==> src/rtl/stage_writeback.sv <==
// stage_writeback: MEM/WB pipeline register and writeback logic of the MIPS core.
// Captures memory-stage results and extracts/extends load data per access type.
// Drives the register-file write port and tracks HALT retirement.
// Optional feature: define WB_RETIRE_CNT_EN to add the o_retired committed-instruction counter.
module stage_writeback #(
    parameter int NB_DATA = 32,
    parameter int NB_ADDR = 5
) (
    input  logic               clk,
    input  logic               i_reset,
    input  logic               i_enable,
    input  logic               i_valid,
    input  logic [NB_DATA-1:0] i_alu_result,
    input  logic [NB_DATA-1:0] i_mem_data,
    input  logic [NB_ADDR-1:0] i_write_reg,
    input  logic               is_RegWrite,
    input  logic               is_MemtoReg,
    input  logic [2:0]         is_load_store_type,
    input  logic               i_halt,
    output logic [NB_ADDR-1:0] o_addr_data,
    output logic [NB_DATA-1:0] o_data,
    output logic               os_RegWrite,
    output logic               o_halted
`ifdef WB_RETIRE_CNT_EN
    ,
    output logic [NB_DATA-1:0] o_retired
`endif
);

    // Access-type encodings of is_load_store_type
    localparam logic [2:0] LS_LB  = 3'b000;
    localparam logic [2:0] LS_LH  = 3'b001;
    localparam logic [2:0] LS_LBU = 3'b100;
    localparam logic [2:0] LS_LHU = 3'b101;

    typedef struct packed {
        logic               valid;
        logic [NB_DATA-1:0] alu_result;
        logic [NB_DATA-1:0] mem_data;
        logic [NB_ADDR-1:0] write_reg;
        logic               reg_write;
        logic               mem_to_reg;
        logic [2:0]         load_store_type;
        logic               halt;
    } mem_wb_t;

    mem_wb_t     mem_wb;
    logic        halted;
    logic [1:0]  off;
    logic [7:0]  byte_lane;
    logic [15:0] half_lane;
    logic [NB_DATA-1:0] load_data;

    // MEM/WB register: advances on enable unless the core has halted
    // NOTE: sequential state uses non-blocking assignments so every register samples pre-edge values.
    always_ff @(posedge clk) begin
        if (i_reset) begin
            mem_wb <= '0;
        end else if (i_enable && !halted) begin
            mem_wb <= '{
                valid:           i_valid,
                alu_result:      i_alu_result,
                mem_data:        i_mem_data,
                write_reg:       i_write_reg,
                reg_write:       is_RegWrite,
                mem_to_reg:      is_MemtoReg,
                load_store_type: is_load_store_type,
                halt:            i_halt
            };
        end
    end

    // Sticky halt flag: set on the edge after a valid HALT sits in MEM/WB
    always_ff @(posedge clk) begin
        if (i_reset) begin
            halted <= 1'b0;
        end else if (mem_wb.valid && mem_wb.halt) begin
            halted <= 1'b1;
        end
    end

    assign off       = mem_wb.alu_result[1:0];
    assign byte_lane = 8'(mem_wb.mem_data >> {off, 3'b000});
    assign half_lane = off[1] ? mem_wb.mem_data[31:16] : mem_wb.mem_data[15:0];

    // Load extraction: select the addressed lane and extend it per access type
    // NOTE: load_data gets a default before the case so no path leaves it unassigned (no latch).
    always_comb begin
        load_data = mem_wb.mem_data;
        case (mem_wb.load_store_type)
            LS_LB:   load_data = {{(NB_DATA-8){byte_lane[7]}}, byte_lane};
            LS_LBU:  load_data = {{(NB_DATA-8){1'b0}}, byte_lane};
            LS_LH:   load_data = {{(NB_DATA-16){half_lane[15]}}, half_lane};
            LS_LHU:  load_data = {{(NB_DATA-16){1'b0}}, half_lane};
            default: load_data = mem_wb.mem_data;
        endcase
    end

    assign o_addr_data = mem_wb.write_reg;
    assign o_data      = mem_wb.mem_to_reg ? load_data : mem_wb.alu_result;
    // Bubbles, writes to $0, HALT itself and anything after halting never reach the register file.
    assign os_RegWrite = mem_wb.valid && mem_wb.reg_write && (mem_wb.write_reg != '0)
                         && !mem_wb.halt && !halted;
    assign o_halted    = halted;

`ifdef WB_RETIRE_CNT_EN
    logic [NB_DATA-1:0] retired;

    // Committed-instruction counter: counts each non-HALT valid slot as it leaves MEM/WB
    always_ff @(posedge clk) begin
        if (i_reset) begin
            retired <= '0;
        end else if (i_enable && !halted && mem_wb.valid && !mem_wb.halt) begin
            retired <= retired + 1'b1;
        end
    end

    assign o_retired = retired;
`endif

endmodule

==> config.mk <==
export PLATFORM = asap7
export DESIGN_NAME = stage_writeback
export DESIGN_NICKNAME = d
export VERILOG_FILES = /design/src/rtl/stage_writeback.sv
export SDC_FILE = /design/constraint.sdc
export NUM_CORES = 1
export LEC_CHECK = 0
export BUFFER_PORTS_ARGS = -buffer_cell BUFx4_ASAP7_75t_R
export CAP_MARGIN = 20
export CORE_ASPECT_RATIO = 0.9
export CORE_MARGIN = 1
export CORE_UTILIZATION = 59
export CORNER = BC
export DETAILED_ROUTE_END_ITERATION = 12
export GPL_ROUTABILITY_DRIVEN = 0
export PLACE_DENSITY_LB_ADDON = 0.2
export SYNTH_ARGS = -nofsm -noshare
export SYNTH_HDL_FRONTEND = slang
export SYNTH_SLANG_ARGS = --single-unit
==> constraint.sdc <==
# times in ps, capacitances in fF
create_clock -name clk -period 520 [get_ports clk]
set_input_delay 130 -clock clk [delete_from_list [all_inputs] [get_ports clk]]
set_output_delay 130 -clock clk [all_outputs]
set_load 2 [all_outputs]
==> results.md, run 1 <==
* Status: finished, final reports clean
* CTS tree: built
* Sequential share of the synthesized area at 0.3613
* Worst setup path category: reg2out
* Switching share of power at 0.3070
* Vias in the first global route at 4608
* Crit start category: flop
* Post-cts resize count at 0
* Most common cell in the netlist: NAND2x1
* Clock share of power at 0.270
* Net Count, Synth at 559
* Clock tree buffer depth at 2
* VDD IR max at roughly 0.0058 V
* Required @ worst endpoint at ~390 ps
* Slew headroom at 0.4154
* Share of the synthesized area in the top cell type at 0.3613
* Hold Path Sink: o_halted$_SDFFE_PP0P_
* Antenna Diode Count at 0
* Largest net degree at the start of global routing at 61
* Combinational power share at 0.294
* Final Total Pwr at 0.6106 mW
* Total CTS buffers at 9
* CP endpoint kind: output pin
* DIE WIDTH at 12.82 um
* Min-Delay Startpoint: mem_wb[75]$_SDFFE_PP0P_
* Mapped Area at just over 60 um2
* Yosys top cell by area: DFFHQNx1
* Peak Freq at 2269 MHz
* # DRC at 0
* Final Hold Fails at 0
* Io pins at 118
* Syn avg cell area at 0.1295 um2
* Max-cap violation count at 0
* Worst Hold Class: reg2reg
* Row count at 35
* Hold path depth at 2
* Wire per inst at 2.170 um
* Layout cell share with drive strength beyond 1 at 0.5079
* Placed cell count at between 600 and 700
* Worst Clk Skew at 2.843 ps
* Yosys warns at 1
* PwrDens at 8140 nW/um2
* Fin crit period at about 440 ps
* I/O Buffers at 117
* Yosys reg bits at 77
* Synth cell count leaders: 84 x NAND2x1, 80 x OA211x2, 77 x DFFHQNx1
* Starting DRT DRC Count at around 180
* Congestion Overflow GR at 0
* R2r setup slk at 291 ps
* Crit path max fanout at 18
* Unrepaired setup endpoints after global routing: false
* Final WL at ~1400 um
* Sequential share of power at 0.437
* Pint at 0.4231 mW
* Distinct cells, synth at 27
* Dpl hpwl at approximately 1000 um
* DIE AREA at 150.4 um2
* Fill cells at 535
* Worst r2r src: o_halted$_SDFFE_PP0P_
* Fin crit share at 0.8474
* GRT Util Overall at 0.1132
* Post-route insts no fill at roughly 640
* R2r worst-path depth at 4
* Worst Path Arrival at 311 ps
* Post-CTS Setup Repair Bufs at 0
* Synth area leaders: DFFHQNx1 36%, OA211x2 15%, NAND2x1 12%, OA21x2 7.7%, BUFx2 5.4%
* Setup TNS at 0 ps
* First-pass GRT wire length at 2204 um
* Total number of vias at 4909
* Htree depth at 3
* Slew @ Worst Pin at 187.1 ps
* Hold_buf cts at 0
* CORE AREA at about 100 um2
* Worst-path clk slew at 21 ps
* Syn Inst Count at 480
* Sink Count at 77
* Die height at 11.74 um
* Detail Route Antenna Nets at 0
* Pleak at 45.71 nW
* Synth async-reset ratio at 0
* Fin. max-slew vios at 0
* Clk Latency, worst-skew pair at 47 ps
* Clock Root Buffer: BUFx4
* Detailed Routing Iterations Pass 1 at 4
* Reg-to-Reg End: mem_wb[4]$_SDFFE_PP0P_
* Avg Vias per Cell at 7.658
* NumNets Final at 645
* Ys flop type: DFFHQNx1
* Area Growth Syn to Fin at 20.72%
* Final setup fails at 0
* Initial core utilization at 0.6119
* Net Switching at 0.1875 mW
logic make-up (layout without fill, tap and decap cells):
family	after synthesis	in the layout	share of synthesized area
AO/OA/AOI/OAI	198	198	0.3766
buffers and inverters	89	180	0.09456
flip-flops	77	77	0.3613
AND/OR/NAND/NOR	116	116	0.1675
sequential cells by signal, summed over array words and instances (netlist names):
signal       count
o_halted         1
o_addr_data      5
mem_wb          71
cells in the final DEF, fill, tap and decap left out, drive strengths merged, types with 2 or more instances in the layout:
| cell type | count |
|---|---|
| AO32 | 3 |
| AO222 | 2 |
| INV | 42 |
| DFFHQN | 77 |
| AND3 | 3 |
| NAND2 | 85 |
| AOI221 | 3 |
| OR4 | 4 |
| AOI21 | 17 |
| OR3 | 2 |
| AO221 | 18 |
| OA33 | 2 |
| OA211 | 80 |
| BUF | 137 |
| AO21 | 12 |
| AND2 | 12 |
| AOI22 | 12 |
| OA21 | 47 |
| NOR2 | 9 |
worst max path at each step:
stage,start,endpoint,slack [ps],cells after the start
floorplan,mem_wb[43]$_SDFFE_PP0P_,o_data[21],229,6
global placement,mem_wb[2]$_SDFFE_PP0P_,o_data[23],144,6
detailed placement,mem_wb[2]$_SDFFE_PP0P_,o_data[31],139,6
CTS,mem_wb[2]$_SDFFE_PP0P_,o_data[31],84,6
global route,mem_wb[2]$_SDFFE_PP0P_,o_data[25],72,6
finish,mem_wb[2]$_SDFFE_PP0P_,o_data[30],79,6
per-layer routing:
| metal | vias to the layer above | wire length (um) | track usage | share of wire |
|---|---|---|---|---|
| M6 | 0 | 0 | 0 | 0 |
| M5 | 0 | 75 | 0.04156 | 0.054 |
| M7 | - | 0 | 0 | 0 |
| M4 | 81 | 198 | 0.04939 | 0.14 |
| M2 | 2496 | 508 | 0.2693 | 0.37 |
| M1 | 1893 | - | - | - |
| M3 | 439 | 608 | 0.1981 | 0.44 |
stage by stage:
stage	hold WS, ps	utilization	instance area (um2)	setup WS (ps)
after floorplan	49.16	-	62.14	229.0
after global placement	52.18	0.7179	72.90	144.0
after detailed placement	52.83	0.7179	72.90	138.7
after CTS	52.89	0.7387	75.01	84.31
after global routing	54.89	0.7387	75.01	71.60
final	52.88	0.7387	75.01	79.35
final cells by class:
class / count / area [um2] / area share
Clock buffer: 11 / 1.429 / 0.01905
Multi-Input combinational cell: 314 / 33.87 / 0.4515
Inverter: 38 / 1.677 / 0.02235
Timing Repair Buffer: 126 / 12.85 / 0.1712
Tap cell: 70 / 2.041 / 0.02721
Sequential cell: 77 / 22.47 / 0.2995
Clock inverter: 5 / 0.6853 / 0.009135
worst max-delay path, stage by stage, from the launching register on:
cell and delay (ps):
DFFHQNx1 78, BUFx3 37, AND2x4 21, AND2x4 18, AO32x1 52, OA21x2 29
BUFx4 18
power groups by stage:
stage	sequential (mW)	combinational [mW]	clock [mW]
4_1_cts	0.267	0.179	0.166
6_report	0.267	0.179	0.165
5_1_grt	0.268	0.186	0.172
2_1_floorplan	0.267	0.133	0
3_5_place_dp	0.274	0.179	0
3_3_place_gp	0.274	0.177	0
No activity file was read; power rests on OpenSTA's default activity.
==> inputs of run 2 (changes only) <==
Settings changed: CORE_UTILIZATION 59 to 50.
Clock period 520 ps to 380 ps, I/O delays scaled along.
==> run 2 against run 1 <==
  * Worst setup slack worse by 70 ps
  * Hold slack better by 0.32 ps
  * Register-to-register slack got worse by 110 ps
  * Total power rose by 38%
  * Sequential power rose by 36%
  * Die area grew 15%
  * Critical path type unchanged
  * Critical endpoint unchanged
==> results.md, run 2 (synthesis results as in run 1) <==
* GRT Util Overall at 0.1020 (-0.01123)
* Critical-path cell list: BUFx3 > NOR2x1 > AO21x1 > AO32x1 > OA21x2 > BUFx4
* Post-cts resize count at 0 (unchanged)
* Worst r2r src: o_halted$_SDFFE_PP0P_
* Starting DRT DRC Count at 159 (-11%)
* Worst Hold Class: reg2reg
* Worst setup path category: reg2out
* DIE WIDTH at 13.75 um (+7.3%)
* R2r setup slk at 186 ps (-105 ps)
* Slew headroom at 0.6242 (+0.2088)
* Top reg by flops: mem_wb
* Clock tree buffer depth at 2 (unchanged)
* Number of stages on the worst setup path at 6 (unchanged)
* Setup TNS at 0 ps (unchanged)
* Reg-to-Reg End: mem_wb[54]$_SDFFE_PP0P_
* Layout cell share with drive strength beyond 1 at 0.5096 (+0.001718)
* NumNets Final at 647 (+0.31%)
* WL M4 at 171 um (-14%)
* Fin. max-slew vios at 0 (unchanged)
* Cell family with most CP delay: compound AO/OA/AOI/OAI gates
* Status: finished, final reports clean
* Final Hold Fails at 0 (unchanged)
* End of the critical path: o_data[30]
* Congestion Overflow GR at 0 (unchanged)
* I/O Buffers at 117 (unchanged)
* Io pins at 118 (unchanged)
* Vias in the first global route at 4592 (-0.35%)
* Most frequent cells in the layout: 126 x BUFx4, 83 x NAND2x1, 80 x OA211x2
* Final WL at 1437 um (+3.3%)
* R2r worst-path depth at 4 (unchanged)
* Sink Count at 77 (unchanged)
* # DRC at 0 (unchanged)
* Htree depth at 3 (unchanged)
* CP endpoint kind: output pin
* Crit path max-delay cell type: AO32x1
* VDD IR max at 0.003419 V (-41%)
* Avg Vias per Cell at 7.524 (-1.8%)
* Max-cap violation count at 0 (unchanged)
* Largest net degree at the start of global routing at 50 (-18%)
* Fin crit period at 370.8 ps
* Worst Setup SP: mem_wb[44]$_SDFFE_PP0P_
* CORE AREA at 120.2 um2 (+18%)
* Slew @ Worst Pin at 120.3 ps (-66.80 ps)
* Total number of vias at 4883 (-0.53%)
* Clk Latency, worst-skew pair at 49 ps (about the same)
* Hold_buf cts at 0 (unchanged)
* Detailed Routing Iterations Pass 1 at 4 (unchanged)
* Clock Root Buffer: BUFx4
* CTS tree: built
* Crit start category: flop
* Bufs and invs on worst path at 2 (unchanged)
* PwrDens at 11150 nW/um2 (+37%)
* Worst-path clk slew at 21 ps (about the same)
* First-pass GRT wire length at 2294 um (+4.1%)
* WL M2 at 563 um (+11%)
* Initial core utilization at 0.5169 (-0.09506)
* Die height at 12.58 um (+7.2%)
* Max reg flops at 71 (unchanged)
* Detail Route Antenna Nets at 0 (unchanged)
* Pleak at 46.13 nW (+0.90%)
* Slowest cell delay on critical path at 51 ps (-27 ps)
* Wire per inst at 2.214 um (+2.0%)
* Row count at 38 (+8.6%)
* Antenna Diode Count at 0 (unchanged)
* Unrepaired setup endpoints after global routing: false
* Most common cell after layout, fill and taps aside: BUFx4
* Worst Clk Skew at 2.592 ps (-0.2517 ps)
* M3 WL at 632 um (+3.9%)
* Area Growth Syn to Fin at 21.91%
* Worst Path Arrival at 276 ps (-35 ps)
* Fin crit share at 0.9757
* Final setup fails at 0 (unchanged)
* Required @ worst endpoint at 285 ps (-105 ps)
* Peak Freq at ~2700 MHz
* Total CTS buffers at 9 (unchanged)
* Crit path max fanout at 23 (+5)
* Dpl hpwl at 1079 um (+4.4%)
* DIE AREA at 172.9 um2 (+15%)
* Post-CTS Setup Repair Bufs at 0 (unchanged)
* Final Total Pwr at 0.8444 mW (+38%)
[run 2: power by group]
group	leakage [nW]	switching [mW]	internal (mW)
logic	32.1	0.107	0.141
clock network	1.63	0.129	0.105
registers	12.4	0.0295	0.332
total	46.1	0.266	0.579
[run 2: metrics by stage]
stage	hold WS, ps	area (um2)	setup slack, ps	std cells	utilization
after floorplan	49.16	62.14	124.0	480	-
after global placement	52.71	73.37	73.42	633	0.6102
after detailed placement	53.00	73.37	68.73	633	0.6102
after CTS	53.25	75.76	12.73	649	0.6301
after global routing	53.03	75.76	1.792	649	0.6301
final	53.20	75.76	9.228	649	0.6301
[run 2: metal layers]
| metal | track usage | share of wire | vias up |
|---|---|---|---|
| M1 | - | - | 1897 |
| M2 | 0.2434 | 0.39 | 2555 |
| M3 | 0.1784 | 0.44 | 356 |
| M4 | 0.04452 | 0.12 | 75 |
| M5 | 0.03703 | 0.048 | 0 |
| M6 | 0 | 0 | 0 |
| M7 | 0 | 0 | - |
[run 2: area by class of cell]
class	instances	area [um2]
Timing Repair Buffer	128	13.14
Inverter	38	1.677
Fill cell	655	44.47
Clock buffer	10	1.356
Sequential cell	77	22.47
Tap cell	76	2.216
Clock inverter	6	1.035
Multi-Input combinational cell	314	33.87
[run 2: worst reg2reg max path, delay by kind of cell, from the launching register on]
family,cells,stage delay [ps]
and+or+nand+nor,2,79
DFF,1,48
AOI/OAI and AO/OA,1,27
buffers and inverters,1,38
[run 2: how the worst min path moves through the flow]
stage	endpoint	cells past startpoint	slack (ps)	startpoint
after floorplan	o_halted$_SDFFE_PP0P_	2	49	o_halted$_SDFFE_PP0P_
after global placement	o_halted$_SDFFE_PP0P_	2	53	mem_wb[75]$_SDFFE_PP0P_
after detailed placement	o_halted$_SDFFE_PP0P_	2	53	mem_wb[75]$_SDFFE_PP0P_
after CTS	o_halted$_SDFFE_PP0P_	2	53	mem_wb[75]$_SDFFE_PP0P_
after global routing	o_halted$_SDFFE_PP0P_	2	53	i_reset
final	o_halted$_SDFFE_PP0P_	2	53	mem_wb[75]$_SDFFE_PP0P_
==> inputs of run 3 (changes only) <==
Settings changed: ABC_AREA from default to 1, CORE_UTILIZATION 50 to 49.
==> run 3 against run 2 <==
  * Via count is 9.5% lower
  * Maximum frequency is 5.1% higher
  * Critical path depth is 1 higher
  * Final area is 3.8% lower
  * Routed wire length is 13% lower
  * Register-to-register slack better by 5 ps
  * First-iteration DRC count is 30% lower
  * Final cell count is 1.1% lower
  * Sequential share of layout area is 1.1 points higher
  * Clock-buffer cell count is 4 higher
  * Hold slack better by 1.4 ps
==> results.md, run 3 <==
* Setup TNS at 0 ps (unchanged)
* Cell family with most CP delay: simple AND/OR/NAND/NOR gates
* Clk Latency, worst-skew pair at 48 ps (about the same)
* Worst Hold Class: reg2reg
* Slowest cell delay on critical path at 53 ps (+2 ps)
* Most common cell after layout, fill and taps aside: BUFx4
* Min-Delay Startpoint: mem_wb[75]$_SDFFE_PP0P_
* Sink Count at 77 (unchanged)
* Most common cell in the netlist: NAND2x1
* Largest net degree at the start of global routing at 78 (+56%)
* Net Count, Synth at 548 (-2.0%)
* Final Total Pwr at 0.8121 mW (-3.8%)
* # DRC at 0 (unchanged)
* CORE AREA at 118.6 um2 (-1.4%)
* Layout cell share with drive strength beyond 1 at 0.4841 (-0.02550)
* Io pins at 118 (unchanged)
* Synth area leaders: DFFHQNx1 38%, NAND2x1 15%, OA211x2 15%, AOI21x1 5.7%, BUFx2 5.0%
* Distinct cells, synth at 21 (-22%)
* Net Switching at 0.2375 mW (-11%)
* Top reg by flops: mem_wb
* Synth async-reset ratio at 0 (unchanged)
* GRT Util Overall at 0.09365 (-0.008348)
* Crit path max fanout at 16 (-30%)
* Htree depth at 3 (unchanged)
* Switching share of power at 0.2925 (-0.02233)
* Detailed Routing Iterations Pass 1 at 4 (unchanged)
* Critical-path cell list: INVx2 > NOR2x2 > OAI21x1 > NOR2x1 > NOR2x2 > AOI21x1 > BUFx4
* Mapped Area at 59.50 um2 (-4.2%)
* Crit start category: flop
* First-pass GRT wire length at 2005 um (-13%)
* Share of the synthesized area in the top cell type at 0.3774 (+0.01603)
* Combinational power share at 0.295 (about the same)
* Congestion Overflow GR at 0 (unchanged)
* R2r setup slk at 191 ps (+5 ps)
* Syn Inst Count at 469 (-2.3%)
* Hold_buf cts at 0 (unchanged)
* Worst r2r src: o_halted$_SDFFE_PP0P_
* Max-cap violation count at 0 (unchanged)
* Dpl hpwl at 927.1 um (-14%)
* NumNets Final at 640 (-1.1%)
* Bufs and invs on worst path at 2 (unchanged)
* Post-route insts no fill at 642 (-1.1%)
* Pint at 0.5745 mW (-0.69%)
* Hold path depth at 2 (unchanged)
* Slew @ Worst Pin at 157.7 ps (+37.41 ps)
* Fin. max-slew vios at 0 (unchanged)
* Area Growth Syn to Fin at 22.52%
* VDD IR max at 0.003152 V (-7.8%)
* CP endpoint kind: output pin
* Crit path top cell by count: NOR2x2
* Slew headroom at 0.5072 (-0.1169)
* R2r worst-path depth at 3 (-1)
* Syn avg cell area at 0.1269 um2 (-2.0%)
* Synth cell count leaders: 103 x NAND2x1, 77 x DFFHQNx1, 76 x OA211x2
* Total CTS buffers at 9 (unchanged)
* Sequential share of power at 0.439 (+0.010)
* Required @ worst endpoint at 285 ps (about the same)
* Worst Path Arrival at 258 ps (-18 ps)
* Wire per inst at 1.939 um (-12%)
* Post-CTS Setup Repair Bufs at 0 (unchanged)
* Status: finished, final reports clean
* I/O Buffers at 117 (unchanged)
* Sequential share of the synthesized area at 0.3774 (+0.01603)
* Row count at 38 (unchanged)
* Vias in the first global route at 4224 (-8.0%)
* Clock share of power at 0.266 (-0.011)
* CTS tree: built
* Yosys warns at 1 (unchanged)
* Crit path max-delay cell type: DFFHQNx1
* Worst setup path category: reg2out
* Peak Freq at 2833 MHz (+5.1%)
* Unrepaired setup endpoints after global routing: false
* Ys flop type: DFFHQNx1
* Hold Path Sink: o_halted$_SDFFE_PP0P_
* PwrDens at 11140 nW/um2 (about the same)
* Fin crit period at 352.9 ps (-17.84 ps)
* Fin crit share at 0.9288 (-0.04695)
* DIE WIDTH at 13.62 um (-0.99%)
* Yosys top cell by area: DFFHQNx1
* Initial core utilization at 0.5018 (-0.01501)
* Worst-path clk slew at 18 ps (-2 ps)
* Antenna Diode Count at 0 (unchanged)
* Most frequent cells in the layout: 126 x BUFx4, 102 x NAND2x1, 77 x DFFHQNx1
* Final WL at 1245 um (-13%)
* Final setup fails at 0 (unchanged)
* Worst Clk Skew at 3.067 ps (+0.4749 ps)
* Avg Vias per Cell at 6.885 (-8.5%)
* Yosys reg bits at 77 (unchanged)
* Final Util at 0.6149 (-0.01527)
* Max reg flops at 71 (unchanged)
* Reg-to-Reg End: mem_wb[54]$_SDFFE_PP0P_
* Starting DRT DRC Count at 111 (-30%)
* Total number of vias at 4420 (-9.5%)
* DIE AREA at 169.6 um2 (-1.9%)
* Final Hold Fails at 0 (unchanged)
* Placed cell count at 626 (-1.1%)
* Clock tree buffer depth at 2 (unchanged)
* Pleak at 45.43 nW (-1.5%)
* Detail Route Antenna Nets at 0 (unchanged)
* Die height at 12.45 um (-0.97%)
* Clock Root Buffer: BUFx4
==> run 3: layout make-up <==
| type | count | area [um2] |
|---|---|---|
| clock buffer | 14 | 1.691 |
| inverter | 27 | 1.239 |
| timing repair buffer | 124 | 12.67 |
| clock inverter | 2 | 0.1458 |
| sequential | 77 | 22.45 |
| fill | 669 | 45.66 |
| tap | 76 | 2.216 |
| multi-input combinational | 322 | 32.48 |
==> run 3: logic make-up (layout without fill, tap and decap cells) <==
logic type,Yosys count,in the layout,synth area share
AOI/OAI and AO/OA,167,167,0.3132
buffers and inverters,70,167,0.07768
DFF,77,77,0.3774
and+or+nand+nor,155,155,0.2318
==> run 3: worst reg2reg max path, stage delays in order (launching register included) <==
cell	delay (ps)
DFFHQNx1	46
NAND2x2	36
BUFx6f	41
OA211x2	58
==> run 3: how the worst max path moves through the flow <==
stage                       startpoint          to  slack [ps]  depth (start not counted)
2_1_floorplan  mem_wb[43]$_SDFFE_PP0P_  o_data[21]         114                          7
4_1_cts         mem_wb[2]$_SDFFE_PP0P_  o_data[23]           9                          7
3_5_place_dp    mem_wb[2]$_SDFFE_PP0P_  o_data[23]          63                          7
6_report        mem_wb[2]$_SDFFE_PP0P_  o_data[23]          27                          7
3_3_place_gp    mem_wb[2]$_SDFFE_PP0P_  o_data[26]          69                          7
5_1_grt         mem_wb[2]$_SDFFE_PP0P_  o_data[23]          15                          7
==> run 3: routing by layer <==
| layer | wire [um] | GRT usage |
|---|---|---|
| M5 | 72 | 0.03216 |
| M7 | 0 | 0 |
| M4 | 122 | 0.04228 |
| M2 | 502 | 0.2215 |
| M3 | 548 | 0.1668 |
| M6 | 0 | 0 |
==> run 3: power by group through the flow <==
stage	clock network (mW)	registers [mW]	logic (mW)
after detailed placement	0	0.366	0.239
after global placement	0	0.366	0.238
after CTS	0.219	0.356	0.240
after floorplan	0	0.363	0.172
final	0.216	0.356	0.240
after global routing	0.229	0.358	0.250
==> run 3: stage by stage <==
step / cell area [um2] / hold WS, ps / setup slack, ps
2_1_floorplan: 59.50 / 52.60 / 113.7
3_3_place_gp: 71.05 / 53.52 / 68.73
3_5_place_dp: 71.05 / 54.32 / 62.77
4_1_cts: 72.89 / 54.89 / 8.743
5_1_grt: 72.90 / 55.82 / 15.39
6_report: 72.90 / 54.58 / 27.07
==> run 3: repair_timing <==
item | CTS | global route
endpoints found under the setup margin | 0 | 16
resized for setup | 0 | 1
endpoints found under the hold margin | 0 | 0
